[src/rtl/haar_pkg.sv]
// Shared constants, weight struct and corner-sign helper for the Haar feature evaluator.
package haar_pkg;

    localparam int POINT_CNT = 12;
    localparam int RECT_CNT  = 3;

    typedef struct packed {
        logic [1:0] w1;
        logic [1:0] w2;
    } haar_weight_t;

    // Corners 0..3 contribute +,-,+,- : returns 1 when the corner is subtracted.
    function automatic logic corner_sign(input logic [1:0] corner);
        return corner[0];
    endfunction

endpackage

[src/rtl/ii_rd_align.sv]
// Delays the point valid and its 4-bit index so they line up with ram_ii read data.
module ii_rd_align #(
    parameter int DEPTH = 1,
    parameter int TAG_W = 4
) (
    input  logic             clk_i,
    input  logic             rst_i,
    input  logic             val_i,
    input  logic [TAG_W-1:0] tag_i,
    output logic             val_o,
    output logic [TAG_W-1:0] tag_o
);

    logic [DEPTH-1:0] val_q;
    logic [TAG_W-1:0] tag_q [DEPTH];

    always_ff @(posedge clk_i or posedge rst_i) begin
        if (rst_i) begin
            val_q <= '0;
            for (int i = 0; i < DEPTH; i++) begin
                tag_q[i] <= '0;
            end
        end else begin
            val_q[0] <= val_i;
            tag_q[0] <= tag_i;
            for (int i = 1; i < DEPTH; i++) begin
                val_q[i] <= val_q[i-1];
                tag_q[i] <= tag_q[i-1];
            end
        end
    end

    assign val_o = val_q[DEPTH-1];
    assign tag_o = tag_q[DEPTH-1];

endmodule

[src/rtl/haar_feature_eval.sv]
// Haar feature evaluator: issues ram_ii reads, accumulates rect sums, weights them and votes.
// Build option HAAR_EVAL_SAT_EN: saturate the feature sum to THR_WIDTH instead of wrapping.
module haar_feature_eval
    import haar_pkg::*;
#(
    parameter int ADDR_WIDTH  = 30,
    parameter int DATA_WIDTH  = 18,
    parameter int RAM_LATENCY = 1,
    parameter int THR_WIDTH   = 24
) (
    input  logic                  clk_i,
    input  logic                  rst_i,
    input  logic                  val_i,
    input  logic [ADDR_WIDTH-1:0] addr_i,
    input  logic [3:0]            num_point_i,
    input  logic [3:0]            weight_i,
    input  logic [THR_WIDTH-1:0]  threshold_i,
    output logic                  ram_rd_en_o,
    output logic [ADDR_WIDTH-1:0] ram_rd_addr_o,
    input  logic [DATA_WIDTH-1:0] ram_rd_data_i,
    output logic                  busy_o,
    output logic                  result_val_o,
    output logic [THR_WIDTH-1:0]  feature_sum_o,
    output logic                  vote_o,
    output logic                  seq_err_o
);

`ifdef HAAR_EVAL_SAT_EN
    localparam int ACC_W = DATA_WIDTH + 5;
`else
    localparam int ACC_W = DATA_WIDTH + 2;
`endif
    localparam int FULL_W = DATA_WIDTH + 5;
    localparam int WIDE_W = ((FULL_W > THR_WIDTH) ? FULL_W : THR_WIDTH) + 1;
    localparam logic [3:0] LAST_IDX = 4'(POINT_CNT - 1);

    assign ram_rd_en_o   = val_i;
    assign ram_rd_addr_o = addr_i;

    logic       al_val;
    logic [3:0] al_idx;

    ii_rd_align #(
        .DEPTH (RAM_LATENCY),
        .TAG_W (4)
    ) u_align (
        .clk_i (clk_i),
        .rst_i (rst_i),
        .val_i (val_i),
        .tag_i (num_point_i),
        .val_o (al_val),
        .tag_o (al_idx)
    );

    // Weight/threshold are only valid alongside input point 0; hold them until it aligns.
    haar_weight_t                 in_w_q;
    logic signed [THR_WIDTH-1:0]  in_thr_q;

    always_ff @(posedge clk_i or posedge rst_i) begin
        if (rst_i) begin
            in_w_q   <= '0;
            in_thr_q <= '0;
        end else if (val_i && (num_point_i == 4'd0)) begin
            in_w_q   <= haar_weight_t'(weight_i);
            in_thr_q <= threshold_i;
        end
    end

    logic signed [ACC_W-1:0]     acc_q [RECT_CNT];
    logic signed [ACC_W-1:0]     acc_d [RECT_CNT];
    logic [3:0]                  exp_idx_q, exp_idx_d;
    logic                        collect_q, collect_d;
    logic                        done_q, done_d;
    logic                        seq_err_d;
    logic                        take;
    haar_weight_t                feat_w_q, feat_w_d;
    logic signed [THR_WIDTH-1:0] feat_thr_q, feat_thr_d;
    logic signed [ACC_W-1:0]     data_ext;

    assign data_ext = $signed({{(ACC_W-DATA_WIDTH){1'b0}}, ram_rd_data_i});

    always_comb begin
        acc_d      = acc_q;
        exp_idx_d  = exp_idx_q;
        collect_d  = collect_q;
        feat_w_d   = feat_w_q;
        feat_thr_d = feat_thr_q;
        done_d     = 1'b0;
        seq_err_d  = 1'b0;
        take       = 1'b0;
        if (al_val) begin
            if (al_idx == 4'd0) begin
                // Point 0 always (re)starts a feature, silently discarding any partial one.
                for (int r = 0; r < RECT_CNT; r++) begin
                    acc_d[r] = '0;
                end
                collect_d  = 1'b1;
                exp_idx_d  = 4'd1;
                feat_w_d   = in_w_q;
                feat_thr_d = in_thr_q;
                take       = 1'b1;
            end else if (collect_q) begin
                if (al_idx == exp_idx_q) begin
                    take = 1'b1;
                    if (al_idx == LAST_IDX) begin
                        collect_d = 1'b0;
                        done_d    = 1'b1;
                    end else begin
                        exp_idx_d = exp_idx_q + 4'd1;
                    end
                end else begin
                    collect_d = 1'b0;
                    seq_err_d = 1'b1;
                end
            end
        end
        if (take) begin
            for (int r = 0; r < RECT_CNT; r++) begin
                if (al_idx[3:2] == 2'(r)) begin
                    acc_d[r] = corner_sign(al_idx[1:0]) ? (acc_d[r] - data_ext)
                                                        : (acc_d[r] + data_ext);
                end
            end
        end
    end

    always_ff @(posedge clk_i or posedge rst_i) begin
        if (rst_i) begin
            for (int r = 0; r < RECT_CNT; r++) begin
                acc_q[r] <= '0;
            end
            exp_idx_q  <= '0;
            collect_q  <= 1'b0;
            done_q     <= 1'b0;
            feat_w_q   <= '0;
            feat_thr_q <= '0;
        end else begin
            acc_q      <= acc_d;
            exp_idx_q  <= exp_idx_d;
            collect_q  <= collect_d;
            done_q     <= done_d;
            feat_w_q   <= feat_w_d;
            feat_thr_q <= feat_thr_d;
        end
    end

    // F-stage copies are separate so the next feature's point 0 can overlap the compare.
    haar_weight_t                f_w_q;
    logic signed [THR_WIDTH-1:0] f_thr_q;

    always_ff @(posedge clk_i or posedge rst_i) begin
        if (rst_i) begin
            f_w_q   <= '0;
            f_thr_q <= '0;
        end else if (done_d) begin
            f_w_q   <= feat_w_q;
            f_thr_q <= feat_thr_q;
        end
    end

    logic signed [WIDE_W-1:0]    acc_w [RECT_CNT];
    logic signed [WIDE_W-1:0]    w1_w, w2_w, f_wide;
    logic signed [THR_WIDTH-1:0] f_fit;

    always_comb begin
        for (int r = 0; r < RECT_CNT; r++) begin
            acc_w[r] = {{(WIDE_W-ACC_W){acc_q[r][ACC_W-1]}}, acc_q[r]};
        end
        w1_w   = {{(WIDE_W-2){1'b0}}, f_w_q.w1};
        w2_w   = {{(WIDE_W-2){1'b0}}, f_w_q.w2};
        f_wide = (w1_w * acc_w[1]) + (w2_w * acc_w[2]) - acc_w[0];
    end

`ifdef HAAR_EVAL_SAT_EN
    localparam logic signed [WIDE_W-1:0] F_MAX =
        $signed({{(WIDE_W-THR_WIDTH+1){1'b0}}, {(THR_WIDTH-1){1'b1}}});
    localparam logic signed [WIDE_W-1:0] F_MIN =
        $signed({{(WIDE_W-THR_WIDTH+1){1'b1}}, {(THR_WIDTH-1){1'b0}}});

    always_comb begin
        if (f_wide > F_MAX) begin
            f_fit = F_MAX[THR_WIDTH-1:0];
        end else if (f_wide < F_MIN) begin
            f_fit = F_MIN[THR_WIDTH-1:0];
        end else begin
            f_fit = f_wide[THR_WIDTH-1:0];
        end
    end
`else
    logic unused_f_hi;

    assign f_fit       = f_wide[THR_WIDTH-1:0];
    assign unused_f_hi = ^f_wide[WIDE_W-1:THR_WIDTH];
`endif

    logic                 res_val_q;
    logic [THR_WIDTH-1:0] sum_q;
    logic                 vote_q;
    logic                 seq_err_q;

    always_ff @(posedge clk_i or posedge rst_i) begin
        if (rst_i) begin
            res_val_q <= 1'b0;
            sum_q     <= '0;
            vote_q    <= 1'b0;
            seq_err_q <= 1'b0;
        end else begin
            res_val_q <= done_q;
            seq_err_q <= seq_err_d;
            if (done_q) begin
                sum_q  <= f_fit;
                vote_q <= (f_fit >= f_thr_q);
            end
        end
    end

    assign busy_o        = collect_q | done_q;
    assign result_val_o  = res_val_q;
    assign feature_sum_o = sum_q;
    assign vote_o        = vote_q;
    assign seq_err_o     = seq_err_q;

endmodule
[config.mk]
export PLATFORM = ihp-sg13g2
export DESIGN_NAME = haar_feature_eval
export DESIGN_NICKNAME = d
export VERILOG_FILES = /design/src/rtl/haar_pkg.sv /design/src/rtl/ii_rd_align.sv /design/src/rtl/haar_feature_eval.sv
export SDC_FILE = /design/constraint.sdc
export NUM_CORES = 1
export LEC_CHECK = 0
export ABC_AREA = 1
export BUFFER_PORTS_ARGS = -buffer_cell sg13g2_buf_2
export CORE_MARGIN = 35
export CORE_UTILIZATION = 66
export DETAILED_ROUTE_END_ITERATION = 8
export GPL_ROUTABILITY_DRIVEN = 1
export PLACE_DENSITY = 0.95
export SETUP_SLACK_MARGIN = 0.15
export SLEW_MARGIN = 20
export SYNTH_ARGS = -nofsm -noshare
export SYNTH_HDL_FRONTEND = slang
export SYNTH_SLANG_ARGS = --single-unit
[constraint.sdc]
create_clock -name clk_i -period 7.25 [get_ports clk_i]
set_clock_uncertainty 0.1 [all_clocks]
set_input_delay 1.45 -clock clk_i [delete_from_list [all_inputs] [get_ports clk_i]]
set_output_delay 1.45 -clock clk_i [all_outputs]
set_load 0.005 [all_outputs]
==> metrics.csv, run 1 <==
stage;metric;value;unit
timing;final setup TNS;0;ns
logic_synthesis;Syn Inst Count;1896;
routing;DRT Pass-1 Iters;5;
job;number of max-cap violations;0;
logic_synthesis;top cell type's share of synthesized area;0.351;
timing;period utilization;0.630;
final_layout;proportion of layout cells with a drive suffix above 1;0.116;
final_layout;final layout net count;2101;
die;Die Y;266;µm
clock_network;setup repair bufs after CTS;0;
global_route;initial antenna violation count;0;
power;combinational share of power;0.217;
timing;Final Critical Period;4.57;ns
logic_synthesis;Synth area leaders;dfrbpq_1, nand2_1, xor2_1, xnor2_1, o21ai_1;
timing;setup violators final;0;
die;well tap count;0;
power;switching part of the total;0.258;
routing;antenna-violating nets left;0;
die;Placement Rows;51;
timing;hold slack;0.195;ns
placed_design;IO buf count;81;
die;Core Box Area;37700;µm²
logic_synthesis;Mapped Nets;1979;
global_route;largest net degree at the start of global routing;17;
final_layout;area grow syn2layout;7.93;%
timing;max-fanout violation count;1;
routing;Initial DRC Count;946;
logic_synthesis;yosys warns;1;
timing;Setup WS post-layout;2.68;ns
logic_synthesis;count of different cell masters after synthesis;33;
power;Worst IR Drop VDD;4.11;mV
routing;Vias/cell;6.52;
clock_network;CTS tree;done;
global_route;Total GRT Usage;0.101;
power;Leak;859;nW
worst_hold_path;Hold WC Path Type;reg2reg;
outcome;status;complete, but fails checks;
die;die width;266;µm
clock_network;Worst-Skew Late Latency;0.38;ns
final_layout;n_diodes;0;
outcome;violated checks;max-fanout violations;
placed_design;HPWL Detailed;39400;µm
global_route;vias in the first global route;12360;
worst_setup_path;CP Class;in2reg;
worst_setup_path;WP data arrival;4.71;ns
logic_synthesis;most common cell in the netlist;nand2_1;
clock_network;cts repair resizes;0;
logic_synthesis;Mapped Area;25300;µm²
routing;routed len/inst;26.9;µm
clock_network;root buffer cell;buf_8;
timing;Slew @ Worst Pin;0.492;ns
placed_design;Place WS;2.44;ns
die;Total Die Area;70500;µm²
power;Internal;2.53;mW
timing;Slew Limit Headroom;0.804;
logic_synthesis;Seq/Total Area, Yosys;0.351;
timing;f_max;0.219;GHz
timing;Slew Limit Fails;0;
logic_synthesis;Main synth FF type;dfrbpq_1;
die;initial core utilization;0.671;
worst_setup_path;CP max stage cell;o21ai_1;
worst_setup_path;CP most frequent cell;o21ai_1;
final_layout;Layout Cells excl Fill;2027;
worst_setup_path;CP max FO;5;
clock_network;Clock transition at path regs;0.03;ns
logic_synthesis;Mapped Avg Cell Area;13.3;µm²
logic_synthesis;Synth top cells by count;nand2_1, inv_1, dfrbpq_1, nor2_1, o21ai_1;
worst_setup_path;crit end category;register;
timing;RSZ-0062 raised after global routing;no;
logic_synthesis;Yosys reg bits;181;
global_route;gr ovfl total;0;
clock_network;Post-CTS Hold Buffers;0;
placed_design;GPL Wtd Cong;0.522;
worst_setup_path;required time worst endpoint;7.39;ns
clock_network;Num CTS Buffers;49;
routing;final WL;54600;µm
clock_network;clk buf depth;3;
power;Sw Pwr;0.878;mW
timing;Hold Fails Final Rpt;0;
worst_setup_path;crit path launch type;primary input;
power;Clk pwr share;0.293;
placed_design;Placed Cells;1967;
worst_setup_path;largest stage delay on the critical path;0.19;ns
routing;total vias in the final route;13223;
routing;Residual DRC;0;
die;Ports;142;
logic_synthesis;Yosys top cell by area;dfrbpq_1;
power;Reg power frac;0.490;
power;Pwr Density;125;nW/µm²
global_route;first-pass GRT wire length;84600;µm
clock_network;# clock sinks;181;
clock_network;# H-tree levels;5;
## critical path, delay by kind of cell
family          cells  cell delay (ns)
simple gates       15             1.10
compound gates     13             1.73
buf+inv             2             0.12
xor+xnor            2             0.29
## area by class of cell
class                   count  area (µm²)
inverters                 204        1140
clock buffers              49        1500
flip-flops and latches    181        8870
multi-input cells        1408       14300
repair buffers            174        1410
clock inverters            11        59.9
fillers                  1579       10400
## worst paths after layout
kind,startpoint,end,slack (ns),depth (start not counted)
max,ram_rd_data_i[1],acc_q[39],2.68,32
min,feat_thr_q[2],f_thr_q[2],0.20,2
max reg2reg,f_w_q[1],vote_o,3.19,43
min reg2reg,feat_thr_q[2],f_thr_q[2],0.20,2
max in group asynchronous,rst_i,feature_sum_o[2],4.19,8
min in group asynchronous,rst_i,feat_thr_q[18],1.33,2
## placed cells by master, fill, tap and decap left out, types with 13 or more instances in the layout
| cell | instances |
|---|---|
| nand2_2 | 67 |
| xnor2_1 | 98 |
| a21oi_1 | 108 |
| dfrbpq_1 | 181 |
| buf_8 | 33 |
| and2_1 | 54 |
| buf_16 | 16 |
| mux2_1 | 70 |
| nand3_1 | 60 |
| o21ai_1 | 146 |
| nand2_1 | 303 |
| buf_2 | 81 |
| xor2_1 | 131 |
| inv_1 | 208 |
| buf_1 | 93 |
| a21o_1 | 54 |
| nand2b_1 | 43 |
| nor3_1 | 19 |
| nor2_2 | 13 |
| nor2_1 | 169 |
| nor2b_1 | 35 |
## sequential cells by signal, indices dropped and copies added, names as in the netlist, 4 cells and up
| register | count |
|---|---|
| feat_thr_q | 24 |
| f_thr_q | 24 |
| acc_q | 60 |
| in_thr_q | 24 |
| f_w_q | 4 |
| feature_sum_o | 23 |
| u_align.tag_o | 4 |
| in_w_q | 4 |
| exp_idx_q | 4 |
| feat_w_q | 4 |
## power groups by stage
| stage | clock network, mW | logic, mW | registers [mW] |
|---|---|---|---|
| floorplan | 0 | 0.598 | 1.64 |
| global placement | 0 | 0.663 | 1.67 |
| detailed placement | 0 | 0.702 | 1.67 |
| CTS | 1.00 | 0.726 | 1.67 |
| global route | 1.05 | 0.806 | 1.68 |
| finish | 0.998 | 0.740 | 1.67 |
## cells by family (layout without fill, tap and decap cells)
kind of cell,Yosys count,count (layout),synth area share
buf+inv,307,438,0.0836
mux,70,70,0.0503
xor+xnor,229,229,0.132
flops,181,181,0.351
compound gates,323,323,0.126
simple gates,786,786,0.257
## per-stage QoR
step,utilization,area [µm²],total power [mW]
CTS,0.724,27300,3.39
detailed placement,0.682,25700,2.38
finish,0.724,27300,3.41
global route,0.724,27300,3.54
global placement,0.682,25700,2.33
floorplan,-,25300,2.23
## per-layer routing
| metal | track usage | routed length [µm] | up-vias |
|---|---|---|---|
| Metal5 | 0 | 43 | - |
| Metal4 | 0.00927 | 6020 | 5 |
| Metal3 | 0.132 | 19800 | 872 |
| Metal2 | 0.278 | 28800 | 5967 |
| Metal1 | - | - | 6379 |
Note: power is estimated with default switching activity, not from simulation.
==> run 2, diff against run 1 <==
CORE_UTILIZATION = 61   (was 66)
PLACE_DENSITY = 0.93   (was 0.95)
clock period = 4.7 ns   (was 7.25 ns; I/O delays follow)
==> run 2 against run 1 <==
Compared with the run above:
- the flow still finishes with violations (max-fanout violations)
- clock power rose by 54%
- global-route usage fell by 1.2 points
- sequential power rose by 54%
- cell area rose by 0.11%
- first-iteration DRC count fell by 16%
- highest routed layer unchanged
==> metrics.csv, run 2 (synthesized netlist as in run 1, its figures left out) <==
stage;metric;value;unit;change
routing;Vias/cell;6.26;;-4.0%
routing;Residual DRC;0;;unchanged
power;Leak;1040;nW;+21%
worst_setup_path;required time worst endpoint;4.86;ns;-2.53 ns
global_route;first-pass GRT wire length;79300;µm;-6.2%
timing;f_max;0.249;GHz;
worst_setup_path;crit end category;register;;
clock_network;CTS tree;done;;
worst_setup_path;RR Endpoint;vote_o;;
worst_hold_path;hold path depth;2;;unchanged
global_route;initial antenna violation count;0;;unchanged
job;number of max-cap violations;0;;unchanged
worst_setup_path;Worst R2R Path Depth;42;;-2.3%
worst_hold_path;Hold WC Path Type;reg2reg;;
global_route;largest net degree at the start of global routing;17;;unchanged
worst_setup_path;Worst R2R Setup Slack;0.69;ns;-2.50 ns
clock_network;root buffer cell;buf_8;;
placed_design;DP Area;25700;µm²;+0.11%
final_layout;area grow syn2layout;8.05;%;
final_layout;Top reg by flops;acc_q;;
placed_design;Placed Cells;1971;;+0.20%
power;Reg power frac;0.492;;+0.002
die;Core Box Area;40700;µm²;+8.0%
worst_setup_path;CP Class;reg2reg;;
timing;RSZ-0062 raised after global routing;no;;
final_layout;commonest non-fill, non-tap cell in the layout;nand2_1;;
placed_design;HPWL Detailed;39100;µm;-0.67%
clock_network;Clock transition at path regs;0.03;ns;about the same
worst_setup_path;CP max FO;8;;+3
clock_network;Post-CTS Hold Buffers;0;;unchanged
final_layout;Filler cells;1848;;+17%
final_layout;proportion of layout cells with a drive suffix above 1;0.116;;-0.000229
worst_setup_path;CP max stage cell;dfrbpq_1;;
die;Placement Rows;53;;+3.9%
worst_setup_path;WP data arrival;4.17;ns;-0.54 ns
power;switching part of the total;0.254;;-0.00369
global_route;vias in the first global route;12124;;-1.9%
global_route;gr ovfl total;0;;unchanged
timing;Slew Limit Headroom;0.799;;-0.00519
power;Worst IR Drop VDD;2.24;mV;-46%
timing;setup violators final;0;;unchanged
final_layout;cell area after layout;27300;µm²;+0.11%
routing;antenna-violating nets left;0;;unchanged
final_layout;area of the multi-input gates;14300;µm²;unchanged
timing;max-fanout violation count;1;;unchanged
routing;Initial DRC Count;799;;-16%
clock_network;# clock sinks;181;;unchanged
timing;Slew @ Worst Pin;0.505;ns;+0.0130 ns
worst_setup_path;largest stage delay on the critical path;0.22;ns;+0.03 ns
worst_hold_path;hold path startpoint;feat_thr_q[6];;
final_layout;Layout Cells excl Fill;2031;;+0.20%
routing;DRT Pass-1 Iters;5;;unchanged
worst_setup_path;crit path launch type;register;;
clock_network;Num CTS Buffers;49;;unchanged
clock_network;clk buf depth;3;;unchanged
final_layout;max FFs per register;60;;unchanged
worst_setup_path;Critical R2R Launch;f_w_q[1];;
die;initial core utilization;0.621;;-0.0497
placed_design;IO buf count;81;;unchanged
final_layout;most frequent cells in the layout;nand2_1, inv_1, dfrbpq_1, nor2_1, o21ai_1;;
die;die width;273;µm;+3.0%
power;Internal;3.90;mW;+54%
clock_network;setup repair bufs after CTS;0;;unchanged
outcome;status;complete, but fails checks;;
timing;period utilization;0.853;;
worst_hold_path;Hold Crit Endpoint;f_thr_q[6];;
placed_design;GPL Wtd Cong;0.527;;+0.92%
power;Design Power;5.23;mW;+53%
power;Sw Pwr;1.33;mW;+51%
routing;total vias in the final route;12717;;-3.8%
clock_network;# H-tree levels;5;;unchanged
outcome;violated checks;max-fanout violations;;
timing;final setup TNS;0;ns;unchanged
die;Die Y;273;µm;+3.0%
routing;routed len/inst;25.1;µm;-6.9%
routing;final WL;50900;µm;-6.7%
final_layout;register area;8870;µm²;unchanged
final_layout;final layout net count;2105;;+0.19%
timing;Slew Limit Fails;0;;unchanged
power;Pwr Density;192;nW/µm²;+53%
power;combinational share of power;0.213;;-0.004
clock_network;Worst-Skew Late Latency;0.38;ns;about the same
clock_network;cts repair resizes;0;;unchanged
power;Clk pwr share;0.295;;+0.002
die;Total Die Area;74800;µm²;+6.0%
die;Ports;142;;unchanged
timing;Final Critical Period;4.01;ns;
global_route;Total GRT Usage;0.0889;;-0.0120
timing;Hold Fails Final Rpt;0;;unchanged
final_layout;n_diodes;0;;unchanged
worst_setup_path;CP most frequent cell;nand2_2;;
timing;hold slack;0.186;ns;-0.00907 ns
die;well tap count;0;;unchanged
-- run 2: worst max-delay path: cells and delay by family (launching register included) --
| kind | cells | cell delay [ns] |
|---|---|---|
| compound gates | 2 | 0.29 |
| xor+xnor | 5 | 0.83 |
| flops | 1 | 0.22 |
| simple gates | 34 | 2.23 |
| buf+inv | 1 | 0.22 |
-- run 2: area by class of cell --
type / count / area share
repair buffers: 178 / 0.0527
multi-input cells: 1408 / 0.523
clock buffers: 49 / 0.0551
flip-flops and latches: 181 / 0.325
clock inverters: 11 / 0.00219
inverters: 204 / 0.0418
-- run 2: power by group through the flow --
stage / Combinational (mW) / Clock [mW] / Sequential (mW)
5_1_grt: 1.23 / 1.61 / 2.59
6_report: 1.12 / 1.54 / 2.57
2_1_floorplan: 0.922 / 0 / 2.52
3_5_place_dp: 1.08 / 0 / 2.58
4_1_cts: 1.10 / 1.54 / 2.57
3_3_place_gp: 1.02 / 0 / 2.58
-- run 2: routing by layer --
layer / global-route usage / up-vias / wire [µm]
Metal1: - / 6373 / -
Metal2: 0.233 / 5710 / 27100
Metal3: 0.128 / 630 / 19900
Metal4: 0.00590 / 4 / 3900
Metal5: 0 / - / 22
-- run 2: worst max path at each step --
stage | start | endpoint | slack (ns) | depth (start not counted)
final | f_w_q[1] | vote_o | 0.69 | 42
after CTS | f_w_q[1] | vote_o | 0.74 | 43
after floorplan | rst_i | acc_q[0] | 0.38 | 1
after global routing | f_w_q[1] | vote_o | 0.39 | 43
after global placement | ram_rd_data_i[1] | acc_q[39] | 0.59 | 32
after detailed placement | ram_rd_data_i[1] | acc_q[19] | 0.41 | 33
-- run 2: metrics by stage --
step	utilization	setup slack [ns]
after floorplan	-	0.379
after global placement	0.632	0.587
after detailed placement	0.632	0.413
after CTS	0.671	0.743
after global routing	0.671	0.386
final	0.671	0.689
==> run 3, diff against run 2 <==
clock period = 4.35 ns   (was 4.7 ns; I/O delays follow)
==> run 3 against run 2 <==
Compared with the run above:
- final cell count increased by 0.15%
- the flow still finishes with violations (max-fanout violations)
- sequential share of layout area hardly changed
- sequential power grew 8.2%
==> metrics.csv, run 3 (synthesized netlist as in run 1, its figures left out) <==
stage;metric;value;unit;change
outcome;status;complete, but fails checks;;
outcome;violated checks;max-fanout violations;;
routing;Vias/cell;6.31;;+0.72%
power;Sw Pwr;1.43;mW;+8.0%
die;well tap count;0;;unchanged
timing;RSZ-0062 raised after global routing;yes;;
clock_network;Worst-Skew Late Latency;0.37;ns;about the same
timing;Hold Fails Final Rpt;0;;unchanged
global_route;gr ovfl total;0;;unchanged
final_layout;area grow syn2layout;8.16;%;
die;Ports;142;;unchanged
clock_network;Post-CTS Hold Buffers;0;;unchanged
clock_network;# H-tree levels;5;;unchanged
die;die width;273;µm;unchanged
timing;setup violators final;0;;unchanged
worst_setup_path;largest stage delay on the critical path;0.20;ns;-0.02 ns
routing;Residual DRC;0;;unchanged
clock_network;clk buf depth;3;;unchanged
timing;Final Critical Period;3.93;ns;
power;Leak;1030;nW;-0.82%
worst_hold_path;Hold WC Path Type;reg2reg;;
worst_setup_path;CP Class;in2reg;;
final_layout;most frequent cells in the layout;nand2_1, inv_1, dfrbpq_1, nor2_1, o21ai_1;;
worst_setup_path;CP most frequent cell;o21ai_1;;
power;Worst IR Drop VDD;3.04;mV;+36%
placed_design;IO buf count;81;;unchanged
power;Reg power frac;0.492;;about the same
power;Pwr Density;207;nW/µm²;+8.0%
timing;final setup TNS;0;ns;unchanged
timing;Slew Limit Fails;0;;unchanged
placed_design;HPWL Detailed;39500;µm;+0.85%
worst_setup_path;required time worst endpoint;4.50;ns;-0.36 ns
final_layout;n_diodes;0;;unchanged
final_layout;Layout Cells excl Fill;2034;;+0.15%
placed_design;Placed Cells;1968;;-0.15%
clock_network;Num CTS Buffers;49;;unchanged
routing;final WL;51700;µm;+1.6%
die;initial core utilization;0.621;;unchanged
routing;routed len/inst;25.4;µm;+1.4%
power;combinational share of power;0.215;;+0.002
global_route;first-pass GRT wire length;80700;µm;+1.7%
routing;total vias in the final route;12827;;+0.86%
global_route;initial antenna violation count;0;;unchanged
worst_setup_path;crit path launch type;primary input;;
global_route;Total GRT Usage;0.0907;;+0.00181
final_layout;commonest non-fill, non-tap cell in the layout;nand2_1;;
routing;antenna-violating nets left;0;;unchanged
worst_setup_path;CP max FO;5;;-3
die;Core Box Area;40700;µm²;unchanged
global_route;largest net degree at the start of global routing;17;;unchanged
final_layout;Top reg by flops;acc_q;;
routing;DRT Pass-1 Iters;5;;unchanged
power;Clk pwr share;0.293;;-0.002
power;switching part of the total;0.254;;about the same
placed_design;GPL Wtd Cong;0.526;;about the same
timing;period utilization;0.903;;
timing;max-fanout violation count;1;;unchanged
clock_network;root buffer cell;buf_8;;
die;Placement Rows;53;;unchanged
clock_network;Clock transition at path regs;0.03;ns;about the same
timing;Slew @ Worst Pin;0.517;ns;+0.0124 ns
final_layout;proportion of layout cells with a drive suffix above 1;0.118;;+0.00130
timing;Slew Limit Headroom;0.794;;-0.00495
final_layout;final layout net count;2108;;+0.14%
worst_setup_path;CP max stage cell;xnor2_1;;
worst_setup_path;crit end category;register;;
power;Internal;4.22;mW;+8.1%
job;number of max-cap violations;0;;unchanged
die;Die Y;273;µm;unchanged
clock_network;CTS tree;done;;
routing;Initial DRC Count;889;;+11%
final_layout;max FFs per register;60;;unchanged
worst_setup_path;WP data arrival;4.07;ns;-0.10 ns
die;Total Die Area;74800;µm²;unchanged
global_route;vias in the first global route;12153;;+0.24%
clock_network;# clock sinks;181;;unchanged
timing;f_max;0.255;GHz;
-- run 3: metrics by stage --
| stage | cell area, µm² | setup WS [ns] | util | hold WS, ns | power, mW |
|---|---|---|---|---|---|
| floorplan | 25300 | 0.483 | - | 0.0911 | 3.71 |
| global placement | 25700 | 0.313 | 0.632 | 0.181 | 3.89 |
| detailed placement | 25700 | 0.119 | 0.632 | 0.180 | 3.96 |
| CTS | 27300 | 0.447 | 0.670 | 0.171 | 5.63 |
| global route | 27300 | 0.130 | 0.671 | 0.186 | 5.87 |
| finish | 27300 | 0.423 | 0.671 | 0.182 | 5.65 |
-- run 3: timing repair --
| item | CTS | global route |
|---|---|---|
| gates resized for setup | 0 | 2 |
| endpoints found under the setup margin | 0 | 3 |
| setup buffers | 0 | 6 |
-- run 3: cell type report --
| type | count | area, µm² |
|---|---|---|
| clock buffers | 49 | 1500 |
| clock inverters | 11 | 59.9 |
| fillers | 1870 | 13400 |
| inverters | 204 | 1140 |
| multi-input cells | 1408 | 14300 |
| flip-flops and latches | 181 | 8870 |
| repair buffers | 181 | 1460 |
-- run 3: worst paths after layout --
kind / startpoint / to / slack (ns) / depth (start not counted)
min reg2reg: feat_thr_q[1] / f_thr_q[1] / 0.18 / 2
min: feat_thr_q[1] / f_thr_q[1] / 0.18 / 2
max: ram_rd_data_i[1] / acc_q[39] / 0.42 / 32
max reg2reg: f_w_q[0] / vote_o / 0.44 / 44
max in group asynchronous: rst_i / u_align.tag_o[3] / 2.47 / 6
min in group asynchronous: rst_i / feat_thr_q[17] / 0.63 / 2
-- run 3: critical path: cells and delay by family --
family,cells,cell delay [ns]
and+or+nand+nor,15,1.12
buffers and inverters,2,0.12
AOI/OAI and AO/OA,13,1.63
xor gates and xnor gates,2,0.31
-- run 3: metal layers --
metal / global-route usage / wire length [µm]
Metal3: 0.126 / 19900
Metal4: 0.00556 / 4130
Metal5: 0 / 20
Metal2: 0.245 / 27700
-- run 3: power by group through the flow --
stage	clock, mW	combinational [mW]	sequential, mW
5_1_grt	1.73	1.34	2.80
3_5_place_dp	0	1.17	2.79
2_1_floorplan	0	0.996	2.71
6_report	1.65	1.22	2.78
4_1_cts	1.66	1.19	2.78
3_3_place_gp	0	1.10	2.79
